`src/rtl/regfile_pkg.sv`:
```
// Shared constants and helpers for the multi-port register file.
package regfile_pkg;

  localparam int unsigned RSIZE_DEF = 32;
  localparam int unsigned NREGS_DEF = 32;
  localparam int unsigned REG_ZERO  = 0;

  function automatic int unsigned idx_w(input int unsigned nregs);
    return $clog2(nregs);
  endfunction

endpackage

```
`src/rtl/regfile_bypass_sel.sv`:
```
// Per-read-port bypass selector: highest-index enabled write port matching rd_idx_i wins.
module regfile_bypass_sel
  import regfile_pkg::*;
#(
  parameter int unsigned RSIZE = RSIZE_DEF,
  parameter int unsigned NWR   = 1,
  parameter int unsigned IDX_W = 5
) (
  input  logic [IDX_W-1:0]     rd_idx_i,
  input  logic [NWR-1:0]       wr_en_i,
  input  logic [NWR*IDX_W-1:0] wr_idx_i,
  input  logic [NWR*RSIZE-1:0] wr_data_i,
  output logic                 hit_c_o,
  output logic [RSIZE-1:0]     data_c_o
);

  // Ascending scan so the last (highest) matching port overrides earlier ones.
  always_comb begin
    hit_c_o  = 1'b0;
    data_c_o = '0;
    for (int w = 0; w < int'(NWR); w++) begin
      if (wr_en_i[w] && (wr_idx_i[w*IDX_W +: IDX_W] == rd_idx_i)) begin
        hit_c_o  = 1'b1;
        data_c_o = wr_data_i[w*RSIZE +: RSIZE];
      end
    end
  end

endmodule

```
`src/rtl/regfile_mp.sv`:
```
// Multi-port register file with same-cycle write bypass and r0 hardwired to zero.
// Optional pending scoreboard enabled by defining REGFILE_SCOREBOARD_EN.
module regfile_mp
  import regfile_pkg::*;
#(
  parameter  int unsigned RSIZE = RSIZE_DEF,
  parameter  int unsigned NREGS = NREGS_DEF,
  parameter  int unsigned NRD   = 2,
  parameter  int unsigned NWR   = 1,
  localparam int unsigned IDX_W = idx_w(NREGS)
) (
  input  logic                 clk,
  input  logic                 rst,
  input  logic [NRD*IDX_W-1:0] rd_idx,
  output logic [NRD*RSIZE-1:0] rd_data,
  output logic [NRD-1:0]       rd_busy,
  input  logic [NWR-1:0]       wr_en,
  input  logic [NWR*IDX_W-1:0] wr_idx,
  input  logic [NWR*RSIZE-1:0] wr_data,
  input  logic                 issue_en,
  input  logic [IDX_W-1:0]     issue_idx
);

  logic [RSIZE-1:0] mem_q [NREGS];
  logic [RSIZE-1:0] mem_d [NREGS];
  logic [NRD-1:0]   hit_c;
  logic [RSIZE-1:0] byp_c [NRD];

  // Write merge: later (higher) ports override earlier ones on the same index.
  always_comb begin
    mem_d = mem_q;
    for (int w = 0; w < int'(NWR); w++) begin
      if (wr_en[w] && (wr_idx[w*IDX_W +: IDX_W] != IDX_W'(REG_ZERO))) begin
        mem_d[wr_idx[w*IDX_W +: IDX_W]] = wr_data[w*RSIZE +: RSIZE];
      end
    end
  end

  always_ff @(posedge clk) begin
    if (rst) begin
      mem_q <= '{default: '0};
    end else begin
      mem_q <= mem_d;
    end
  end

  for (genvar p = 0; p < int'(NRD); p++) begin : g_rd
    regfile_bypass_sel #(
      .RSIZE (RSIZE),
      .NWR   (NWR),
      .IDX_W (IDX_W)
    ) u_sel (
      .rd_idx_i  (rd_idx[p*IDX_W +: IDX_W]),
      .wr_en_i   (wr_en),
      .wr_idx_i  (wr_idx),
      .wr_data_i (wr_data),
      .hit_c_o   (hit_c[p]),
      .data_c_o  (byp_c[p])
    );
  end

  // Read mux; reset gates every port to zero.
  always_comb begin
    rd_data = '0;
    for (int p = 0; p < int'(NRD); p++) begin
      if (!rst && (rd_idx[p*IDX_W +: IDX_W] != IDX_W'(REG_ZERO))) begin
        rd_data[p*RSIZE +: RSIZE] = hit_c[p] ? byp_c[p] : mem_q[rd_idx[p*IDX_W +: IDX_W]];
      end
    end
  end

`ifdef REGFILE_SCOREBOARD_EN
  logic [NREGS-1:0] pend_q;
  logic [NREGS-1:0] pend_d;

  // Writes retire producers; a same-cycle issue re-arms the bit afterwards.
  always_comb begin
    pend_d = pend_q;
    for (int w = 0; w < int'(NWR); w++) begin
      if (wr_en[w]) begin
        pend_d[wr_idx[w*IDX_W +: IDX_W]] = 1'b0;
      end
    end
    if (issue_en) begin
      pend_d[issue_idx] = 1'b1;
    end
    pend_d[REG_ZERO] = 1'b0;
  end

  always_ff @(posedge clk) begin
    if (rst) begin
      pend_q <= '0;
    end else begin
      pend_q <= pend_d;
    end
  end

  always_comb begin
    rd_busy = '0;
    for (int p = 0; p < int'(NRD); p++) begin
      if (!rst) begin
        rd_busy[p] = pend_q[rd_idx[p*IDX_W +: IDX_W]] & ~hit_c[p];
      end
    end
  end
`else
  logic unused_issue;
  assign unused_issue = ^{issue_en, issue_idx};
  assign rd_busy      = '0;
`endif

endmodule
```
`config.mk`:
```
export PLATFORM = asap7
export DESIGN_NAME = regfile_mp
export DESIGN_NICKNAME = d
export VERILOG_FILES = /design/src/rtl/regfile_pkg.sv /design/src/rtl/regfile_bypass_sel.sv /design/src/rtl/regfile_mp.sv
export SDC_FILE = /design/constraint.sdc
export NUM_CORES = 2
export LEC_CHECK = 0
export ABC_AREA = 1
export ABC_CLOCK_PERIOD_IN_PS = 896
export BUFFER_PORTS_ARGS = -buffer_cell BUFx3_ASAP7_75t_R
export CAP_MARGIN = 40
export CORE_UTILIZATION = 42
export CORNER = BC
export CTS_BUF_LIST = BUFx8_ASAP7_75t_R BUFx16f_ASAP7_75t_R
export DETAILED_ROUTE_END_ITERATION = 8
export PLACE_DENSITY_LB_ADDON = 0.12
export SLEW_MARGIN = 20
export SYNTH_ARGS = -nofsm -noshare
export SYNTH_HDL_FRONTEND = slang
export SYNTH_HIERARCHICAL = 1
export SYNTH_MINIMUM_KEEP_SIZE = 0
export SYNTH_SLANG_ARGS = --single-unit
```
`constraint.sdc`:
```
# times in ps, capacitances in fF
create_clock -name clk -period 896 [get_ports clk]
set_clock_uncertainty 20 [all_clocks]
set_input_delay 179.2 -clock clk [delete_from_list [all_inputs] [get_ports clk]]
set_output_delay 179.2 -clock clk [all_outputs]
set_load 5 [all_outputs]
```
`asap7_excerpts/config.mk`:
```
# Some lines of asap7/config.mk
# The design's config.mk overrides what is set with ?=.
export DONT_USE_CELLS          = *x1p*_ASAP7* *xp*_ASAP7*
export DONT_USE_CELLS          += SDF* ICG*
export MIN_ROUTING_LAYER       ?= M2
export MIN_CLK_ROUTING_LAYER   ?= M4
export MAX_ROUTING_LAYER       ?= M7
```
`asap7_excerpts/tech.lef`:
```
# Some lines of asap7/lef/asap7_tech_1x_201209.lef
LAYER M2
  TYPE ROUTING ;
  DIRECTION HORIZONTAL ;
  WIDTH 0.018 ;
  PITCH 0.045 0.036 ;
END M2
LAYER M3
  TYPE ROUTING ;
  DIRECTION VERTICAL ;
  PITCH 0.036 ;
  WIDTH 0.018 ;
END M3
LAYER M4
  TYPE ROUTING ;
  DIRECTION HORIZONTAL ;
  PITCH 0.048 ;
  WIDTH 0.024 ;
END M4
LAYER M5
  TYPE ROUTING ;
  DIRECTION VERTICAL ;
  PITCH 0.048 ;
  WIDTH 0.024 ;
END M5
LAYER M6
  TYPE ROUTING ;
  DIRECTION HORIZONTAL ;
  PITCH 0.064 ;
  WIDTH 0.032 ;
END M6
LAYER M7
  TYPE ROUTING ;
  DIRECTION VERTICAL ;
  PITCH 0.064 ;
  WIDTH 0.032 ;
  TYPE ROUTING ;
  DIRECTION VERTICAL ;
END M7
# Some lines of asap7/lef/asap7sc7p5t_28_R_1x_220121a.lef
SITE asap7sc7p5t
  CLASS CORE ;
  SIZE 0.054 BY 0.270 ;
END asap7sc7p5t
```
`asap7_excerpts/setRC.tcl`:
```
# Some lines of asap7/setRC.tcl
# kohm/um and fF/um, for estimates until the routed wires are extracted.
set_layer_rc -layer M2 -resistance 4.62311E-02 -capacitance 1.84542E-01
set_layer_rc -layer M3 -resistance 3.63251E-02 -capacitance 1.53955E-01
set_layer_rc -layer M4 -resistance 2.03083E-02 -capacitance 1.89434E-01
set_layer_rc -layer M5 -resistance 1.93005E-02 -capacitance 1.71593E-01
set_layer_rc -layer M6 -resistance 1.18619E-02 -capacitance 1.76146E-01
set_layer_rc -layer M7 -resistance 1.25311E-02 -capacitance 1.47030E-01
set_wire_rc -signal -resistance 3.23151E-02 -capacitance 1.73323E-01
set_wire_rc -clock -resistance 5.13971E-02 -capacitance 1.44549E-01
```
`asap7_excerpts/cells.lib`:
```
/* Parts of the Liberty data used for synthesis and timing (excerpt, values as in the source). It
   holds, for a selection of cell families, the type with the most instances after synthesis. It
   also covers part of the worst setup path after synthesis. Some of that path's arcs have their
   delay table, with only the index points near the path's slews and loads. All files have the units
   and conditions of the first. Everything else is left out. */
/* asap7/lib/NLDM/asap7sc7p5t_AO_RVT_FF_nldm_211120.lib.gz */
library (asap7sc7p5t_AO_RVT_FF_nldm_211120) {
  delay_model : table_lookup;
  capacitive_load_unit (1,ff);
  leakage_power_unit : "1pW";
  time_unit : "1ps";
  voltage_unit : "1V";
  nom_temperature : 0;
  nom_voltage : 0.77;
  operating_conditions (PVT_0P77V_0C) {
    process : 1;
    temperature : 0;
    voltage : 0.77;
  }
  lu_table_template (delay_template_7x7_x1) {
    variable_1 : input_net_transition;
    variable_2 : total_output_net_capacitance;
  }
  cell (AOI21x1_ASAP7_75t_R) {
    area : 0.11664;
    pin (Y) {
      direction : output;
      function : "(!A1 * !B) + (!A2 * !B)";
      timing () {
        related_pin : "A1";
        timing_sense : negative_unate;
        timing_type : combinational;
        cell_fall (delay_template_7x7_x1) {
          index_1 ("20, 40");
          index_2 ("2.88, 5.76, 11.52");
          values ( \
            "15.1407, 21.0177, 32.4802", \
            "19.315, 26.7816, 38.7361" \
          );
        }
      }
    }
    pin (A1) {
      direction : input;
      capacitance : 1.23979;
    }
    pin (A2) {
      direction : input;
      capacitance : 1.08977;
    }
    pin (B) {
      direction : input;
      capacitance : 1.24162;
    }
  }
}
/* asap7/lib/NLDM/asap7sc7p5t_INVBUF_RVT_FF_nldm_220122.lib.gz */
library (asap7sc7p5t_INVBUF_RVT_FF_nldm_211120) {
  lu_table_template (delay_template_7x7_x1) {
    variable_1 : input_net_transition;
    variable_2 : total_output_net_capacitance;
  }
  cell (BUFx2_ASAP7_75t_R) {
    area : 0.0729;
    pin (Y) {
      direction : output;
      function : "A";
      timing () {
        related_pin : "A";
        timing_sense : positive_unate;
        timing_type : combinational;
        cell_fall (delay_template_7x7_x1) {
          index_1 ("10, 20, 40");
          index_2 ("2.88, 5.76");
          values ( \
            "17.2451, 21.0313", \
            "20.3794, 24.1683", \
            "25.2633, 29.1814" \
          );
        }
      }
    }
    pin (A) {
      direction : input;
      capacitance : 0.577042;
    }
  }
}
/* asap7/lib/NLDM/asap7sc7p5t_OA_RVT_FF_nldm_211120.lib.gz */
library (asap7sc7p5t_OA_RVT_FF_nldm_211120) {
  cell (OA211x2_ASAP7_75t_R) {
    area : 0.11664;
    leakage_power () {
      value : 109.87;
    }
    pin (Y) {
      direction : output;
      function : "(A1 * B * C) + (A2 * B * C)";
    }
    pin (A1) {
      direction : input;
      capacitance : 0.541166;
    }
    pin (A2) {
      direction : input;
      capacitance : 0.570419;
    }
    pin (B) {
      direction : input;
      capacitance : 0.437017;
    }
    pin (C) {
      direction : input;
      capacitance : 0.447261;
    }
  }
}
/* asap7/lib/NLDM/asap7sc7p5t_SIMPLE_RVT_FF_nldm_211120.lib.gz */
library (asap7sc7p5t_SIMPLE_RVT_FF_nldm_250407) {
  lu_table_template (delay_template_7x7) {
    variable_1 : input_net_transition;
    variable_2 : total_output_net_capacitance;
  }
  cell (NAND2x1_ASAP7_75t_R) {
    area : 0.08748;
    cell_leakage_power : 73.0228;
    leakage_power () {
      value : 73.0228;
    }
    pin (Y) {
      direction : output;
      function : "(!A) + (!B)";
    }
    pin (A) {
      direction : input;
      capacitance : 1.07898;
    }
    pin (B) {
      direction : input;
      capacitance : 1.08055;
    }
  }
  cell (NOR2x2_ASAP7_75t_R) {
    area : 0.1458;
    pin (Y) {
      direction : output;
      function : "(!A * !B)";
      timing () {
        related_pin : "A";
        timing_sense : negative_unate;
        timing_type : combinational;
        cell_fall (delay_template_7x7) {
          index_1 ("10, 20");
          index_2 ("1.44, 2.88, 5.76");
          values ( \
            "8.44666, 10.2645, 13.7471", \
            "10.7156, 13.02, 16.8879" \
          );
        }
      }
    }
    pin (A) {
      direction : input;
      capacitance : 2.10831;
    }
    pin (B) {
      direction : input;
      capacitance : 2.22658;
    }
  }
  cell (XOR2x2_ASAP7_75t_R) {
    area : 0.16038;
    pin (Y) {
      direction : output;
      function : "(A * !B) + (!A * B)";
      timing () {
        related_pin : "B";
        timing_sense : non_unate;
        timing_type : combinational;
        cell_rise (delay_template_7x7) {
          index_1 ("5, 10, 20");
          index_2 ("1.44, 2.88");
          values ( \
            "23.7563, 26.3745", \
            "25.3921, 28.0178", \
            "28.3523, 30.9757" \
          );
        }
      }
    }
    pin (A) {
      direction : input;
      capacitance : 0.995826;
    }
    pin (B) {
      direction : input;
      capacitance : 1.08174;
    }
  }
}
/* asap7/lib/NLDM/asap7sc7p5t_SEQ_RVT_FF_nldm_220123.lib */
library (asap7sc7p5t_SEQ_RVT_FF_nldm_220123) {
  cell (DFFHQNx1_ASAP7_75t_R) {
    area : 0.2916;
    leakage_power () {
      value : 150.698;
    }
    pin (QN) {
      direction : output;
      function : "IQN";
    }
    pin (CLK) {
      direction : input;
      capacitance : 0.52201;
    }
    pin (D) {
      direction : input;
      capacitance : 0.62135;
    }
    ff (IQN,IQNN) {
      clocked_on : "CLK";
      next_state : "!D";
    }
  }
}
```
# [Yosys cells after proc, flatten, opt, wreduce, memory -nomap -nowiden]
# Cells that the tools add are included.
[op_classes] n_bitwise=3 n_lt_le_gt_ge=4 mux=17 eq_ne=2 n_reduce_logical=10
[op_table] op="bitwise mux 1024 bit" count=1
[op_table] op="2-to-1 mux 32 bit" count=11
[op_table] op="binary-select mux 32 bit (select 5 bit)" count=2
[op_table] op="demux 32 bit (select 5 bit)" count=1
[op_table] op="greater-or-equal comparator 6 bit, second input constant" count=3
[op_table] op="inverter 5 -> 6 bit" count=3
[op_table] op="nonzero test 5 bit" count=3
[op_table] op="equality test 5 bit" count=2
[op_table] op="logical AND 1 bit" count=6
[op_table] op="< comparator 6 x 1 -> 1 bit, second input constant" count=1
[op_table] op="2-to-1 mux 1 bit" count=2
[op_table] op="zero test 1 bit" count=1
[totals] out_inout_bits=66 regBits=1024 wordCells=68

# [Depth between registers and ports, before layout]
[logic_depth] depth_word=6 ltp_mapped=11

# [Modules after synthesis]
# The synthesis kept the hierarchy.
[modules_own_cells] mod="regfile_mp" cells_each=7591 area_per_inst_um2=942.291 instances=1
[modules_own_cells] mod="regfile_bypass_sel" cells_each=81 area_per_inst_um2=11.795 instances=2

# [Worst setup path before layout]
# Ideal clock, no wire load.
[synth_path] path_kind="input port to output port" startpoint="input port rd_idx[9]" endpoint="output port rd_data[37]" setup_slack_ps=298.5 t_arrival_ps=398.3 stages=10 t_required_ps=696.8 path_cell_list="XOR2x2 -> NOR2x2 -> NAND2x2 -> BUFx12f -> NOR2x1 -> BUFx2 -> INVx1 -> BUFx2 -> BUFx2 -> AOI21x1"
[synth_between] word_cells_on_any_way=12 cone_classes="1 x eq/ne; 7 x mux; 1 x bitwise; 3 x reduce/logical"
[synth_lines] item="from (decl)" line="regfile_mp.sv:14" text="input logic [NRD*IDX_W-1:0] rd_idx,"
[synth_lines] item="equality test 5 bit" line="regfile_bypass_sel.sv:22" text="if (wr_en_i[w] && (wr_idx_i[w*IDX_W +: IDX_W] == rd_idx_i)) begin"
[synth_lines] item="logical AND 1 bit" line="regfile_bypass_sel.sv:22"
[synth_lines] item="2-to-1 mux 1 bit" line="regfile_bypass_sel.sv:22"
[synth_lines] item="via hit_c[1]" line="regfile_mp.sv:26" text="logic [NRD-1:0] hit_c;"
[synth_lines] item="2-to-1 mux 32 bit" line="regfile_mp.sv:67" text="rd_data[p*RSIZE +: RSIZE] = hit_c[p] ? byp_c[p] : mem_q[rd_idx[p*IDX_W +: IDX_W]];"
[synth_lines] item="2-to-1 mux 32 bit" line="regfile_mp.sv:66" text="if (!rst && (rd_idx[p*IDX_W +: IDX_W] != IDX_W'(REG_ZERO))) begin"
[synth_lines] item="to (decl)" line="regfile_mp.sv:15" text="output logic [NRD*RSIZE-1:0] rd_data,"
# The timed path passes the listed nets, and every way through them passes these cells. The select of a mux whose other input is x is not followed.

# [Worst setup path in the final report]
[layout_path] startpoint="input port rd_idx[6]" endpoint="output port rd_data[46]"
[layout_between] elab_chain_cells=6 word_cells_on_any_way=12 cone_classes="1 x eq/ne; 7 x mux; 1 x bitwise; 3 x reduce/logical"
[layout_lines] item="inverter 5 -> 6 bit (not written as such)" line="regfile_mp.sv:67"
[layout_lines] item="binary-select mux 32 bit (select 5 bit)" line="regfile_mp.sv:67"
[layout_lines] item="2-to-1 mux 32 bit (not written as such) (2 in series)" line="regfile_mp.sv:67"
[layout_lines] item="2-to-1 mux 32 bit" line="regfile_mp.sv:67"
[layout_lines] item="2-to-1 mux 32 bit *" line="regfile_mp.sv:66"
# Every way passes the cells marked *; elsewhere a longest branch is shown, timed or not. The select of a mux whose other input is x is not followed.

# [Use of the excerpt's cells after synthesis]
[synth_cell_usage] cell="NAND2x1" count=1241 area_um2=108.563
[synth_cell_usage] cell="DFFHQNx1" count=992 area_um2=289.267
[synth_cell_usage] cell="OA211x2" count=992 area_um2=115.707
[synth_cell_usage] cell="AOI21x1" count=774 area_um2=90.279
[synth_cell_usage] cell="BUFx2" count=543 area_um2=39.585
[synth_cell_usage] cell="NOR2x2" count=9 area_um2=1.312
[synth_cell_usage] cell="XOR2x2" count=4 area_um2=0.642
[synth_cell_usage] cell="other types (33)" count=3198 area_um2=320.527
[synth_cell_usage] cell="all cells" count=7753 area_um2=965.881

# [Slew, load and delay along the worst setup path after synthesis]
# Ideal clock, no wire load.
[synth_launch] path_kind="input port to output port" port_arrival_ps=179.2
[synth_path_arcs] cell="XOR2x2" arc="B to Y" edges="fall to rise" in_slew_ps=0.0 fanout=1 output_load_fF=2.04 arc_delay_ps=23.2 out_arrival_ps=202.4
[synth_path_arcs] cell="NOR2x2" arc="A to Y" edges="rise to fall" in_slew_ps=10.8 fanout=1 output_load_fF=2.22 arc_delay_ps=9.6 out_arrival_ps=212.0
[synth_path_arcs] cell="NAND2x2" arc="B to Y" edges="fall to rise" in_slew_ps=10.8 fanout=6 output_load_fF=12.11 arc_delay_ps=22.9 out_arrival_ps=234.9
[synth_path_arcs] cell="BUFx12f" arc="A to Y" edges="rise to rise" in_slew_ps=41.5 fanout=10 output_load_fF=14.02 arc_delay_ps=22.0 out_arrival_ps=256.9
[synth_path_arcs] cell="NOR2x1" arc="B to Y" edges="rise to fall" in_slew_ps=12.7 fanout=1 output_load_fF=0.58 arc_delay_ps=7.1 out_arrival_ps=264.0
[synth_path_arcs] cell="BUFx2" arc="A to Y" edges="fall to fall" in_slew_ps=12.1 fanout=7 output_load_fF=4.24 arc_delay_ps=19.7 out_arrival_ps=283.7
[synth_path_arcs] cell="INVx1" arc="A to Y" edges="fall to rise" in_slew_ps=13.7 fanout=4 output_load_fF=4.71 arc_delay_ps=18.7 out_arrival_ps=302.5
[synth_path_arcs] cell="BUFx2" arc="A to Y" edges="rise to rise" in_slew_ps=30.3 fanout=10 output_load_fF=12.83 arc_delay_ps=35.0 out_arrival_ps=337.4
[synth_path_arcs] cell="BUFx2" arc="A to Y" edges="rise to rise" in_slew_ps=41.0 fanout=10 output_load_fF=12.23 arc_delay_ps=36.2 out_arrival_ps=373.6
[synth_path_arcs] cell="AOI21x1" arc="A1 to Y" edges="rise to fall" in_slew_ps=39.4 fanout=1 output_load_fF=5.00 arc_delay_ps=24.7 out_arrival_ps=398.3
[synth_capture] t_arrival_ps=398.3 t_required_ps=696.8 setup_slack_ps=298.5

==> flow_summary.yaml <==
finish:
  top_register: "mem_q"
  largest_reg_flops: 992
  drive_above_1_share: 0.227
  num_antenna_cells: 0
  fin_area_sq_um: 967
  area_delta_synth_final_pct: 0.131
  nNetsFinal: 7324
  fillers: 11103
  reg_top3: "mem_q (992)"
power:
  leakagePower_nw: 582
  max-vdd-ir-drop_mv: 2.56
  power_density_nw_per_um2: 3900
synth:
  syn_area_sq_um: 966
  synth_seq_cells: 992
  netlist.area_leader.share: 0.299
  synth_comb_area_leader: "compound AO/OA/AOI/OAI gates"
  synthXorXnorAreaFrac: 0.00169
  syn_area_per_cell_sq_um: 0.125
  ys_seq_area_frac: 0.299
  synth.distinct_cells: 40
  synthArstFlopShare: 0
  synthAdderAreaFrac: 0
  yosysTopAreaCell: "DFFHQNx1"
  synthCells: 7753
  netlist_top_cells_area: "DFFHQNx1, OA211x2, NAND2x1"
  yosys_most_used_dff: "DFFHQNx1"
  yosys.area_share.simple: 0.242
  ys_warn_count: 34
  synth_common_cells: "NAND2x1, DFFHQNx1, OA211x2, NOR2x1, OAI21x1"
  synth-compound-area-share: 0.367
  synth_most_common_cell: "NAND2x1"
timing:
  setup_viol_count_final: 0
  drv_slew: 46
  rsz0062_at_grt: "false"
  relSlewSlack: -0.0518
  hold_viol_final: 0
  timing.final.crit_share: 0.952
  whs_ps: 36.8
  finalSetupTns_ps: 0
  tightest_slew_ps: 337
  fmax_ghz: 1.17
  final.min_clock_period_ps: 853
run_status:
  violations: "slew limit"
  outcome: "complete, but fails checks"
floorplanning:
  start_util: 0.422
  dieWidth_microns: 50.0
  dieArea_sq_um: 2500
  core_sq_um: 2290
  std_cell_rows: 177
  io_pins: 122
  die_h_microns: 50.0
global_routing:
  grt_overflow: 0
  grt_pass1_vias: 62397
  grt_pass1_wl_microns: 44400
  grt_use_total: 0.150
  grt_max_degree: 147
routing:
  wl_per_cell_microns: 4.18
  viasPerCell: 9.73
  ant_nets: 0
  finalWirelength_microns: 32400
  drc: 0
  drtIter0Drc: 1371
  vias: 75426
  drt_pass1_iterations: 6
place:
  dpl.hpwl_microns: 18300
  portBuffers: 113
  dpl_cell_area_sq_um: 942
  gp_congestion: 0.580
clocking:
  cts_hold_buf: 0
  cts_max_level: 2
  cts_resized: 0
  cts_sinks: 992
  cts_root_buffer: "BUFx16f"
  cts_buffers: 58
  postCtsSetupRepairBufs: 0
  clock_path_buffers: 3
  path_clk_slew_ps: 19
  cts_tree: "built"
  insertion_delay_ps: 75
critical_path:
  cpMaxStageDelayCell: "NAND2x2"
  reg2reg_depth: 2
  endpoint_kind: "primary output"
  crit_path_max_fanout: 50
  cp.buffers_inverters: 4
  critPathRequiredTime_ps: 697
  critPathKind: "primary input to primary output"
  crit_family: "buffers and inverters"
  cp.arrival_ps: 654
  cp_slowest_stage_delay_ps: 92
  path_cells: "BUFx6f, INVx5, NAND2x2, BUFx6f, OA21x2, OAI21x1, OAI21x1, NOR2x1, NOR2x1, AOI21x1, BUFx3"
  cp.depth: 11
  start_kind: "primary input"
hold_path:
  hold_depth: 2
  hold_class: "flop to flop"
run:
  max_cap_violations: 0
per-layer routing:
metal | up-vias | track usage | routed length (microns)
M7 | - | 0 | 0
M6 | 0 | 0 | 21
M5 | 6 | 0.0237 | 774
M4 | 465 | 0.0376 | 3450
M3 | 5524 | 0.316 | 16000
M2 | 43955 | 0.353 | 12100
M1 | 25476 | - | -
through the flow:
step                power (mW)  instances  setup WS, ps   util
floorplan                 2.32       7754           299      -
global placement          2.42       7629           100  0.409
detailed placement        2.43       7648          98.8  0.411
CTS                       3.76       7749          95.1  0.422
global route              3.84       7752          40.6  0.423
finish                    3.77       7752          43.1  0.423
power by group:
part | total, mW | internal [mW] | switching, mW
sequential | 1.73 | 1.70 | 0.0261
clock | 1.39 | 0.728 | 0.659
combinational | 0.654 | 0.207 | 0.447
worst paths after layout:
kind / endpoint / slack, ps / start
min: mem_q[197] / 37 / mem_q[197]
min reg2reg: mem_q[197] / 37 / mem_q[197]
max: rd_data[46] / 43 / rd_idx[6]
max reg2reg: mem_q[602] / 783 / mem_q[602]
cells by family after synthesis:
logic type	after synthesis
compound gates	3102
simple gates	2448
buf+inv	1200
flops	992
xor+xnor	10
other cells	1
area by class of cell:
cell class	instances	area, sq um	share of cell area
Multi-Input combinational cell	5560	591	0.611
Sequential cell	992	289	0.299
Timing Repair Buffer	280	32.7	0.0339
Clock buffer	78	22.8	0.0236
Inverter	374	17.0	0.0176
Tap cell	443	12.9	0.0134
Clock inverter	23	1.72	0.00178
Tie cell	2	0.0875	0.0000905
worst min-delay path: stages (launching register included):
cell	delay, ps
DFFHQNx1	40
NAND2x1	7
OA211x2	23
cells in the final DEF (no fill, tap or decap), types with 5 or more instances in the layout:
cell / netlist / routed
BUFx6f: 32 / 50
AOI211x1: 48 / 48
NAND2x1: 1241 / 1239
DFFHQNx1: 992 / 992
AND2x2: 61 / 61
AO21x1: 377 / 377
INVx2: 4 / 14
BUFx16f: 0 / 84
AOI21x1: 774 / 774
NOR3x1: 47 / 47
INVx3: 1 / 9
NAND2x2: 37 / 39
BUFx3: 172 / 204
AND3x1: 18 / 18
BUFx8: 0 / 15
AOI221x1: 11 / 11
NAND3x1: 78 / 78
OA211x2: 992 / 992
NOR2x1: 880 / 879
AOI22x1: 5 / 5
INVx1: 367 / 367
OA21x2: 79 / 79
OAI22x1: 31 / 31
OR2x2: 36 / 36
OAI21x1: 780 / 780
NOR2x2: 9 / 10
NOR3x2: 40 / 40
Note: power is estimated with default switching activity, not from simulation.
